### config.mk
export PLATFORM = asap7
export DESIGN_NAME = leaf_stream_fifo
export DESIGN_NICKNAME = d
export VERILOG_FILES = /design/src/rtl/leaf_stream_fifo.sv
export SDC_FILE = /design/constraint.sdc
export NUM_CORES = 1
export LEC_CHECK = 0
export ABC_CLOCK_PERIOD_IN_PS = 673
export BUFFER_PORTS_ARGS = -buffer_cell BUFx4_ASAP7_75t_R
export CAP_MARGIN = 20
export CORE_UTILIZATION = 60
export CORNER = TC
export DETAILED_ROUTE_END_ITERATION = 10
export MAX_ROUTING_LAYER = M5
export PLACE_DENSITY = 0.84
export SYNTH_ARGS = -nofsm -noshare
export SYNTH_HDL_FRONTEND = slang
export SYNTH_SLANG_ARGS = --single-unit
### constraint.sdc
# times in ps, capacitances in fF
create_clock -name clk -period 673 [get_ports clk]
set_input_delay 33.65 -clock clk [delete_from_list [all_inputs] [get_ports clk]]
set_output_delay 33.65 -clock clk [all_outputs]
set_load 5 [all_outputs]
### src/rtl/leaf_stream_fifo.sv
// Leaf buffering stage: valid/ready byte FIFO of DEPTH entries with a running
// dequeue counter and XOR checksum of every word handed downstream.
module leaf_stream_fifo #(
  parameter int DATA_W = 8,
  parameter int DEPTH  = 4,
  parameter int CNT_W  = 16
) (
  input  logic                         clk,
  input  logic                         rst,
  input  logic                         in_valid,
  output logic                         in_ready,
  input  logic [DATA_W-1:0]            in_data,
  output logic                         out_valid,
  input  logic                         out_ready,
  output logic [DATA_W-1:0]            out_data,
  output logic [$clog2(DEPTH+1)-1:0]   count,
  output logic [CNT_W-1:0]             deq_cnt,
  output logic [DATA_W-1:0]            deq_sum,
  output logic                         full,
  output logic                         empty
);

  localparam int PTR_W = $clog2(DEPTH);
  localparam int OCC_W = $clog2(DEPTH + 1);
  localparam logic [OCC_W-1:0] OCC_FULL = OCC_W'(DEPTH);

  logic [DATA_W-1:0] mem_q [DEPTH];
  logic [DATA_W-1:0] mem_d [DEPTH];
  logic [PTR_W-1:0]  wr_ptr_q, wr_ptr_d;
  logic [PTR_W-1:0]  rd_ptr_q, rd_ptr_d;
  logic [OCC_W-1:0]  count_q, count_d;
  logic [CNT_W-1:0]  deq_cnt_q, deq_cnt_d;
  logic [DATA_W-1:0] deq_sum_q, deq_sum_d;

  logic              full_s, empty_s;
  logic              push_s, pop_s;
  logic [DATA_W-1:0] head_s;

  // Status flags and handshakes depend only on registered occupancy, so
  // in_ready never sees out_ready combinationally.
  always_comb begin
    full_s  = (count_q == OCC_FULL);
    empty_s = (count_q == OCC_W'(0));
    push_s  = in_valid & ~full_s;
    pop_s   = out_ready & ~empty_s;
    // Storage is never reset, so the head is forced to zero while empty.
    if (empty_s) begin
      head_s = DATA_W'(0);
    end else begin
      head_s = mem_q[rd_ptr_q];
    end
  end

  // Next-state for pointers, occupancy and the dequeue statistics.
  always_comb begin
    wr_ptr_d  = wr_ptr_q;
    rd_ptr_d  = rd_ptr_q;
    count_d   = count_q;
    deq_cnt_d = deq_cnt_q;
    deq_sum_d = deq_sum_q;
    if (push_s) begin
      wr_ptr_d = wr_ptr_q + PTR_W'(1);
    end else begin
      wr_ptr_d = wr_ptr_q;
    end
    if (pop_s) begin
      rd_ptr_d  = rd_ptr_q + PTR_W'(1);
      deq_cnt_d = deq_cnt_q + CNT_W'(1);
      deq_sum_d = deq_sum_q ^ head_s;
    end else begin
      rd_ptr_d  = rd_ptr_q;
      deq_cnt_d = deq_cnt_q;
      deq_sum_d = deq_sum_q;
    end
    case ({push_s, pop_s})
      2'b10:   count_d = count_q + OCC_W'(1);
      2'b01:   count_d = count_q - OCC_W'(1);
      default: count_d = count_q;
    endcase
  end

  // Storage write port.
  always_comb begin
    mem_d = mem_q;
    if (push_s) begin
      mem_d[wr_ptr_q] = in_data;
    end else begin
      mem_d[wr_ptr_q] = mem_q[wr_ptr_q];
    end
  end

  // Control state register with asynchronous reset.
  always_ff @(posedge clk or posedge rst) begin
    if (rst) begin
      wr_ptr_q  <= PTR_W'(0);
      rd_ptr_q  <= PTR_W'(0);
      count_q   <= OCC_W'(0);
      deq_cnt_q <= CNT_W'(0);
      deq_sum_q <= DATA_W'(0);
    end else begin
      wr_ptr_q  <= wr_ptr_d;
      rd_ptr_q  <= rd_ptr_d;
      count_q   <= count_d;
      deq_cnt_q <= deq_cnt_d;
      deq_sum_q <= deq_sum_d;
    end
  end

  // Data storage, deliberately left out of reset.
  always_ff @(posedge clk) begin
    mem_q <= mem_d;
  end

  assign in_ready  = ~full_s;
  assign out_valid = ~empty_s;
  assign out_data  = head_s;
  assign count     = count_q;
  assign deq_cnt   = deq_cnt_q;
  assign deq_sum   = deq_sum_q;
  assign full      = full_s;
  assign empty     = empty_s;

endmodule

==> impl_metrics.tcl, run 1 <==
set metrics [dict create \
    status "completed" \
    ys_seq_area_share_pct 47.3 \
    synth.yosys.warnings 1 \
    holdPathStages 3 \
    grt_pass1_wl_um 1230 \
    setup_viol 0 \
    maxCapViolCount 0 \
    fin_nets 423 \
    criticalPathCategory "reg -> out" \
    ir_drop_uv 3350 \
    ys.flop_type "DFFHQNx1" \
    drc 0 \
    rsz0062_at_grt "false" \
    clkPwrFrac_pct 13.6 \
    start_util_pct 62.0 \
    r2r_slack_ps 352 \
    period_needed_ps 393 \
    syn-cell-area_sq_um 44.6 \
    end_kind "primary output" \
    fin_crit_sh_pct 58.4 \
    grt_util_all_layers_pct 10.8 \
    routed_wl_um 739 \
    cts_resized 0 \
    place.gp.congestion 0.512 \
    num_io_pins 51 \
    fp-row-count 31 \
    pwr-share-seq_pct 36.3 \
    worst_slew_pin_slew_ps 262 \
    drt-initial-drc-count 99 \
    slew_headroom_pct 18.2 \
    synth_cell_types 22 \
    postRouteAntennaNets 0 \
    final_layout_size_suffix_gt1_share_pct 34.1 \
    portBuffers 50 \
    gr-total-overflow 0 \
    cp.buffers_inverters 1 \
    postCtsSetupBuffers 0 \
    insertion_delay_ps 63 \
    core_area_sq_um 71.9 \
    die_h_um 10.6 \
    grt_max_degree 34 \
    p_leak_nw 40.0 \
    final_cells 478 \
    dr.pass1.iters 4 \
    slowest_delay_ps 171 \
    hpwl_um 573 \
    r2r-start "count[2]" \
    synthCells 328 \
    cts_root_buf "BUFx2" \
    cts.sinks 63 \
    cts_tree "built" \
    synth-seq-cells 63 \
    holdWs_ps 13.0 \
    grt_pass1_vias 2745 \
    cts-htree-levels 3 \
    via_count 2972 \
    swShare_pct 38.2 \
    combPwrFrac_pct 50.1 \
    clock.fmax_mhz 2540 \
    hold_start "in_data[4]" \
    min_to "mem_q[4]" \
    cts_made_buffers 9 \
    r2r_end "count[0]" \
    finalSetupTns_ps 0 \
    fin_ws_ps 280 \
    start_kind "flop" \
    clk_pin_slew_ps 35 \
    clockBufferDepth 2 \
    required_ps 639 \
    p_sw_uw 270 \
    place_inst 454 \
    worstPathCellList "NAND2x1 > OA211x2 > OA21x2 > BUFx4" \
    pwr_density_cell_mw_per_mm2 13000 \
    design.die.area_sq_um 113 \
    critPathSlowestCell "DFFASRHQNx1" \
    preCtsSetupSlack_ps 353 \
    fin_skew_ps 5.98 \
    cp_data_arrival_time_ps 360 \
    worstRegToRegCells 5 \
    cpLargestDelayFamily "flip-flops" \
    postSynthAreaPerCell_sq_um 0.136 \
    num-fill-cells 335 \
    dieWidth_um 10.6 \
    antenna_cells 0 \
    path_max_fanout 33 \
    hold_path_class "in -> reg" \
    postLayoutCoreUtil_pct 75.5 \
    drv_slew 0 \
    synthArstFlopShare_pct 49.2 \
    syn2layout_area_growth_pct 21.8 \
    avgViaCountPerCell 6.22 \
    wl_per_cell_um 1.55 \
    internal_power_uw 436 \
    hold_violations 0 \
]
## registers in the layout, summed over array words and instances, names as in the netlist
register / cells
rd_ptr_q: 2
deq_cnt: 16
count: 3
mem_q: 32
deq_sum: 8
wr_ptr_q: 2
## cells in the mapped netlist (5+ instances only)
library cell | n | area, sq um
DFFHQNx1 | 32 | 9.33
OR3x1 | 10 | 0.875
AND2x2 | 5 | 0.437
INVx1 | 61 | 2.67
NAND2x1 | 19 | 1.66
OR4x1 | 5 | 0.510
AO21x1 | 34 | 2.97
BUFx2 | 14 | 1.02
AND3x1 | 20 | 1.75
DFFASRHQNx1 | 31 | 11.8
XNOR2x2 | 24 | 3.85
OA211x2 | 20 | 2.33
OA21x2 | 17 | 1.74
NOR2x1 | 21 | 1.84
## routing by layer
| layer | GRT usage (%) | part of all wire [%] | wire [um] |
|---|---|---|---|
| M2 | 19.1 | 40 | 294 |
| M3 | 16.1 | 48 | 353 |
| M4 | 2.43 | 8.8 | 65 |
| M5 | 3.13 | 3.4 | 25 |
| M6 | - | 0 | 0 |
| M7 | - | 0 | 0 |
## cells by family after synthesis
kind of cell / Yosys count / share of synthesized area [%]
simple gates: 84 / 16.9
buf+inv: 77 / 8.67
compound gates: 76 / 17.2
flops: 63 / 47.3
xor+xnor: 27 / 9.82
other cells: 1 / 0.0982
## how the worst max path moves through the flow
stage,start,to,slack [ps],depth (start not counted)
CTS,rd_ptr_q[1],out_data[7],281,4
finish,rd_ptr_q[1],out_data[7],280,4
global route,rd_ptr_q[1],out_data[7],266,4
floorplan,count[1],deq_cnt[12],389,5
detailed placement,rd_ptr_q[1],out_data[7],353,4
global placement,rd_ptr_q[1],out_data[7],355,4
## cell type report
| type | instances | area, sq um | share of cell area (%) |
|---|---|---|---|
| tie | 31 | 1.36 | 2.50 |
| sequential | 63 | 21.1 | 38.8 |
| tap | 62 | 1.81 | 3.33 |
| multi-input combinational | 187 | 19.6 | 36.0 |
| clock buffer | 14 | 1.97 | 3.63 |
| timing repair buffer | 58 | 5.69 | 10.5 |
| inverter | 61 | 2.67 | 4.92 |
| clock inverter | 2 | 0.146 | 0.269 |
## power by group through the flow
stage | clock network (mW) | registers [mW] | logic, mW
3_3_place_gp | 0 | 0.259 | 0.349
2_1_floorplan | 0 | 0.239 | 0.295
5_1_grt | 0.0998 | 0.260 | 0.368
4_1_cts | 0.0965 | 0.255 | 0.355
6_report | 0.0962 | 0.256 | 0.354
3_5_place_dp | 0 | 0.260 | 0.354
## tightest hold or removal path, stage by stage
cell	delay, ps
BUFx2	15
BUFx4	26
AO21x1	21
## stage by stage
stage	total power [mW]	cell area, sq um
2_1_floorplan	0.534	45.9
3_3_place_gp	0.608	51.6
3_5_place_dp	0.614	51.6
4_1_cts	0.707	54.3
5_1_grt	0.728	54.3
6_report	0.706	54.3
## cells in the final DEF, fill, tap and decap left out
cell	count
INVx1	61
BUFx4	50
AO21x1	34
DFFHQNx1	32
DFFASRHQNx1	31
TIEHIx1	31
XNOR2x2	24
NOR2x1	21
OA211x2	20
AND3x1	20
NAND2x1	19
OA21x2	17
BUFx2	17
OR3x1	10
AND2x2	5
OR4x1	5
OAI21x1	3
OR5x1	3
XNOR2x1	3
BUFx24	2
INVx3	2
BUFx4f	2
OR2x2	1
AO222x2	1
AO32x1	1
BUFx10	1
## repair_timing
item | CTS | global route
endpoints found under the hold margin | 16 | 0
setup endpoints to repair | 0 | 0
hold buffers | 8 | 0
(Power assumes the default switching activity.)
==> inputs of run 2 (changes only) <==
Settings changed: ABC_CLOCK_PERIOD_IN_PS 673 to 318, CORE_UTILIZATION 60 to 52, PLACE_DENSITY 0.84 to 0.78.
Clock period 673 ps to 318 ps, I/O delays scaled along.
==> impl_metrics.tcl, run 2 (synthesis results as in run 1) <==
set metrics [dict create \
    required_ps 302 \
    gr-total-overflow 0 \
    rsz0062_at_grt "false" \
    wl_m4_um 86 \
    layout_commonest_cell "INVx1" \
    final_cell_mix "61 x INVx1, 51 x BUFx4, 34 x AO21x1" \
    dr.pass1.iters 4 \
    finalSetupTns_ps 0 \
    largest_register_ffs 32 \
    fp-row-count 33 \
    design.die.area_sq_um 127 \
    r2r_slack_ps 45 \
    ir_drop_uv 8190 \
    slew_headroom_pct 70.0 \
    wl_m3_um 351 \
    grt_pass1_vias 2836 \
    routed_wl_um 772 \
    start_kind "flop" \
    hold_violations 0 \
    end_kind "primary output" \
    cts-htree-levels 3 \
    insertion_delay_ps 63 \
    route.layer.m2.wl_um 299 \
    via_count 3065 \
    core_area_sq_um 81.8 \
    pwr_density_cell_mw_per_mm2 26800 \
    top_register "mem_q" \
    critPathSlowestCell "DFFASRHQNx1" \
    cts_made_buffers 9 \
    maxCapViolCount 0 \
    final_layout_size_suffix_gt1_share_pct 37.0 \
    worstPathCellList "BUFx4f > NAND2x1 > OA211x2 > OA21x2 > BUFx4" \
    clock.fmax_mhz 3290 \
    clockBufferDepth 2 \
    fin_ws_ps 14.4 \
    drt-initial-drc-count 46 \
    worstRegToRegCells 4 \
    avgViaCountPerCell 6.12 \
    drc 0 \
    fin_crit_sh_pct 95.5 \
    postRouteAntennaNets 0 \
    num_io_pins 51 \
    criticalPathCategory "reg -> out" \
    place.gp.congestion 0.520 \
    wl_per_cell_um 1.54 \
    syn2layout_area_growth_pct 25.0 \
    fin_skew_ps 6.39 \
    worst_slew_pin_slew_ps 96.0 \
    cts_tree "built" \
    die_h_um 11.3 \
    path_max_fanout 33 \
    p_leak_nw 41.4 \
    cts.sinks 63 \
    start_util_pct 54.5 \
    setup_viol 0 \
    hold_path_class "in -> async" \
    grt_util_all_layers_pct 10.2 \
    grt_max_degree 34 \
    cp_data_arrival_time_ps 288 \
    holdWs_ps 4.66 \
    portBuffers 50 \
    status "completed" \
    cts_root_buf "BUFx2" \
    slowest_delay_ps 62 \
    antenna_cells 0 \
    clk_pin_slew_ps 31 \
    period_needed_ps 304 \
    fin_nets 442 \
    preCtsSetupSlack_ps 43.7 \
    hpwl_um 562 \
    dieWidth_um 11.3 \
    r2r_end "deq_cnt[12]" \
    r2r-start "deq_cnt[3]" \
    drv_slew 0 \
    grt_pass1_wl_um 1270 \
]
[run 2: routing by layer]
layer,global-route usage (%),vias to the layer above,part of all wire [%]
M1,-,1227,-
M2,18.1,1622,39
M3,14.8,180,45
M4,2.16,36,11
M5,3.72,0,4.4
M6,-,0,0
M7,-,-,0
[run 2: cell type report]
| type | count | area, sq um |
|---|---|---|
| clock buffers | 15 | 1.79 |
| clock inverters | 1 | 0.0729 |
| fillers | 410 | 26.1 |
| inverters | 61 | 2.67 |
| multi-input cells | 187 | 19.6 |
| flip-flops and latches | 63 | 21.1 |
| well taps | 66 | 1.92 |
| tie cells | 31 | 1.36 |
| repair buffers | 77 | 7.23 |
[run 2: worst max path at each step]
stage	start	to	slack [ps]	cells after the start
after detailed placement	deq_cnt[3]	deq_cnt[12]	44	4
final	rd_ptr_q[1]	out_data[7]	14	5
after global routing	rd_ptr_q[1]	out_data[7]	3	5
after global placement	deq_cnt[3]	deq_cnt[12]	47	4
after floorplan	count[1]	deq_cnt[12]	34	5
after CTS	rd_ptr_q[1]	out_data[7]	8	5
[run 2: report_power, final]
part	total (mW)	switching [mW]	internal [mW]	leakage, nW
Clock	0.184	0.0836	0.101	2.34
Sequential	0.497	0.0812	0.416	12.9
Combinational	0.813	0.407	0.406	26.1
Total	1.49	0.571	0.923	41.4
[run 2: worst max-delay path, delay by kind of cell (launching register included)]
family                 cells  cell delay (ps)
buffers and inverters      2               73
AO/OA/AOI/OAI              2               68
flip-flops                 1               62
AND/OR/NAND/NOR            1               14
[run 2: through the flow]
step	util [%]	std cells	power (mW)	cell area (sq um)
after detailed placement	64.2	467	1.32	52.5
after CTS	68.1	501	1.50	55.7
after global routing	68.1	501	1.55	55.7
after floorplan	-	358	1.13	45.9
after global placement	64.2	467	1.31	52.5
final	68.1	501	1.49	55.7
[run 2: what timing repair did]
| item | in CTS | in global routing |
|---|---|---|
| resized for setup | 0 | 2 |
| hold buffers | 18 | 0 |
| setup endpoints to repair | 0 | 8 |
| setup buffers | 0 | 0 |
| hold endpoints to repair | 64 | 0 |
==> inputs of run 3 (changes only) <==
Settings changed: CAP_MARGIN 20 to unset, CORE_ASPECT_RATIO set to 1.75.
==> impl_metrics.tcl, run 3 (synthesis results as in run 1) <==
set metrics [dict create \
    via_count 3005 \
    gr-total-overflow 0 \
    die_h_um 14.2 \
    maxCapViolCount 0 \
    ir_drop_uv 4830 \
    final_layout_size_suffix_gt1_share_pct 37.0 \
    criticalPathCategory "reg -> out" \
    p_leak_nw 41.0 \
    dieWidth_um 9.00 \
    design.die.area_sq_um 128 \
    drt-initial-drc-count 37 \
    period_needed_ps 305 \
    dr.pass1.iters 3 \
    cts_root_buf "BUFx4" \
    worstPathCellList "BUFx4 > NAND2x1 > OA211x2 > OA21x2 > BUFx4" \
    power_mw 1.48 \
    postRouteAntennaNets 0 \
    cts_made_buffers 9 \
    required_ps 302 \
    critical_path_cell_count 5 \
    worstRegToRegCells 4 \
    num_io_pins 51 \
    insertion_delay_ps 62 \
    place.gp.congestion 0.605 \
    status "completed" \
    fin_skew_ps 4.13 \
    portBuffers 50 \
    pwr_density_cell_mw_per_mm2 26300 \
    setup_viol 0 \
    fin_ws_ps 12.9 \
    fin_nets 442 \
    top_register "mem_q" \
    routed_wl_um 757 \
    final_cell_mix "61 x INVx1, 60 x BUFx4, 34 x AO21x1" \
    hold_start "in_data[5]" \
    path_max_fanout 33 \
    regArea_sq_um 21.1 \
    hold_path_class "in -> reg" \
    cts_tree "built" \
    cp.buffers_inverters 2 \
    slew_headroom_pct 69.8 \
    clock.fmax_mhz 3280 \
    grt_pass1_wl_um 1270 \
    critPathSlowestCell "DFFASRHQNx1" \
    multi_input_area_sq_um 19.6 \
    critPathLaunch "rd_ptr_q[1]" \
    finalSetupTns_ps 0 \
    start_util_pct 52.6 \
    clockBufferDepth 2 \
    postLayoutCoreUtil_pct 66.4 \
    largest_register_ffs 32 \
    worst_slew_pin_slew_ps 96.6 \
    drc 0 \
    drv_slew 0 \
    hpwl_um 579 \
    syn2layout_area_growth_pct 26.1 \
    hold_violations 0 \
    clk_pin_slew_ps 21 \
    layout_commonest_cell "INVx1" \
    holdPathStages 3 \
    avgViaCountPerCell 5.72 \
    start_kind "flop" \
    num-fill-cells 454 \
    fp-row-count 45 \
    r2r-start "deq_cnt[3]" \
    core_area_sq_um 84.6 \
    detailed_place.area_sq_um 53.3 \
    wl_per_cell_um 1.44 \
    slowest_delay_ps 58 \
    rsz0062_at_grt "false" \
    end_kind "primary output" \
    fin_crit_sh_pct 95.9 \
    grt_max_degree 34 \
    cp_data_arrival_time_ps 289 \
    cts.sinks 63 \
    preCtsSetupSlack_ps 39.3 \
    antenna_cells 0 \
    fin_area_sq_um 56.2 \
    cp_common_cell "BUFx4" \
    cpLargestDelayFamily "buffers and inverters" \
    cts-htree-levels 3 \
    grt_util_all_layers_pct 10.3 \
    grt_pass1_vias 2944 \
]
[run 3: cell count changes in the layout (fill, tap and decap cells not counted)]
cell	previous run	this run
BUFx2	28	18
BUFx24	1	0
BUFx10	2	1
BUFx3	8	9
BUFx4	51	60
INVx3	1	3
[run 3: path summary, 6_finish.rpt]
check	slack, ps	endpoint
hold reg to reg	65	mem_q[10]
hold / removal	2	mem_q[5]
min in group asynchronous	11	deq_sum[6]
setup reg to reg	40	deq_cnt[12]
setup / recovery	13	out_data[7]
max in group asynchronous	276	count[1]
[run 3: power by group]
group / internal (mW) / switching, mW / total (mW)
combinational: 0.408 / 0.405 / 0.813
clock: 0.0820 / 0.0831 / 0.165
sequential: 0.417 / 0.0816 / 0.499
[run 3: final cells by class]
| cell class | count | share of cell area [%] |
|---|---|---|
| tie | 31 | 2.41 |
| timing repair buffer | 77 | 12.9 |
| clock inverter | 3 | 0.389 |
| inverter | 61 | 4.75 |
| multi-input combinational | 187 | 34.8 |
| clock buffer | 13 | 2.54 |
| tap | 90 | 4.67 |
| sequential | 63 | 37.5 |
[run 3: what timing repair did]
| action | 4_1_cts | 5_1_grt |
|---|---|---|
| gates resized for setup | 0 | 1 |
| hold buffers | 12 | 5 |
| setup endpoints to repair | 0 | 6 |
| setup buffers | 0 | 0 |
| hold endpoints to repair | 63 | 9 |
[run 3: through the flow]
step | cells | hold WS (ps)
3_5_place_dp | 492 | 51.4
2_1_floorplan | 358 | 24.1
3_3_place_gp | 492 | 51.2
4_1_cts | 520 | 0.0106
5_1_grt | 525 | 0.0608
6_report | 525 | 2.49
[run 3: tightest hold or removal path, cell delays in order]
cell	delay, ps
BUFx2	15
BUFx4	26
AO21x1	21
[run 3: per-layer routing]
layer  part of all wire (%)  vias up  wire length [um]  global-route usage [%]
M1                        -     1227                 -                       -
M2                       33     1595               251                    14.7
M3                       54      147               412                    17.4
M4                      7.7       36                58                    2.86
M5                      4.5        0                34                    3.52
M6                        0        0                 0                       -
M7                        0        -                 0                       -
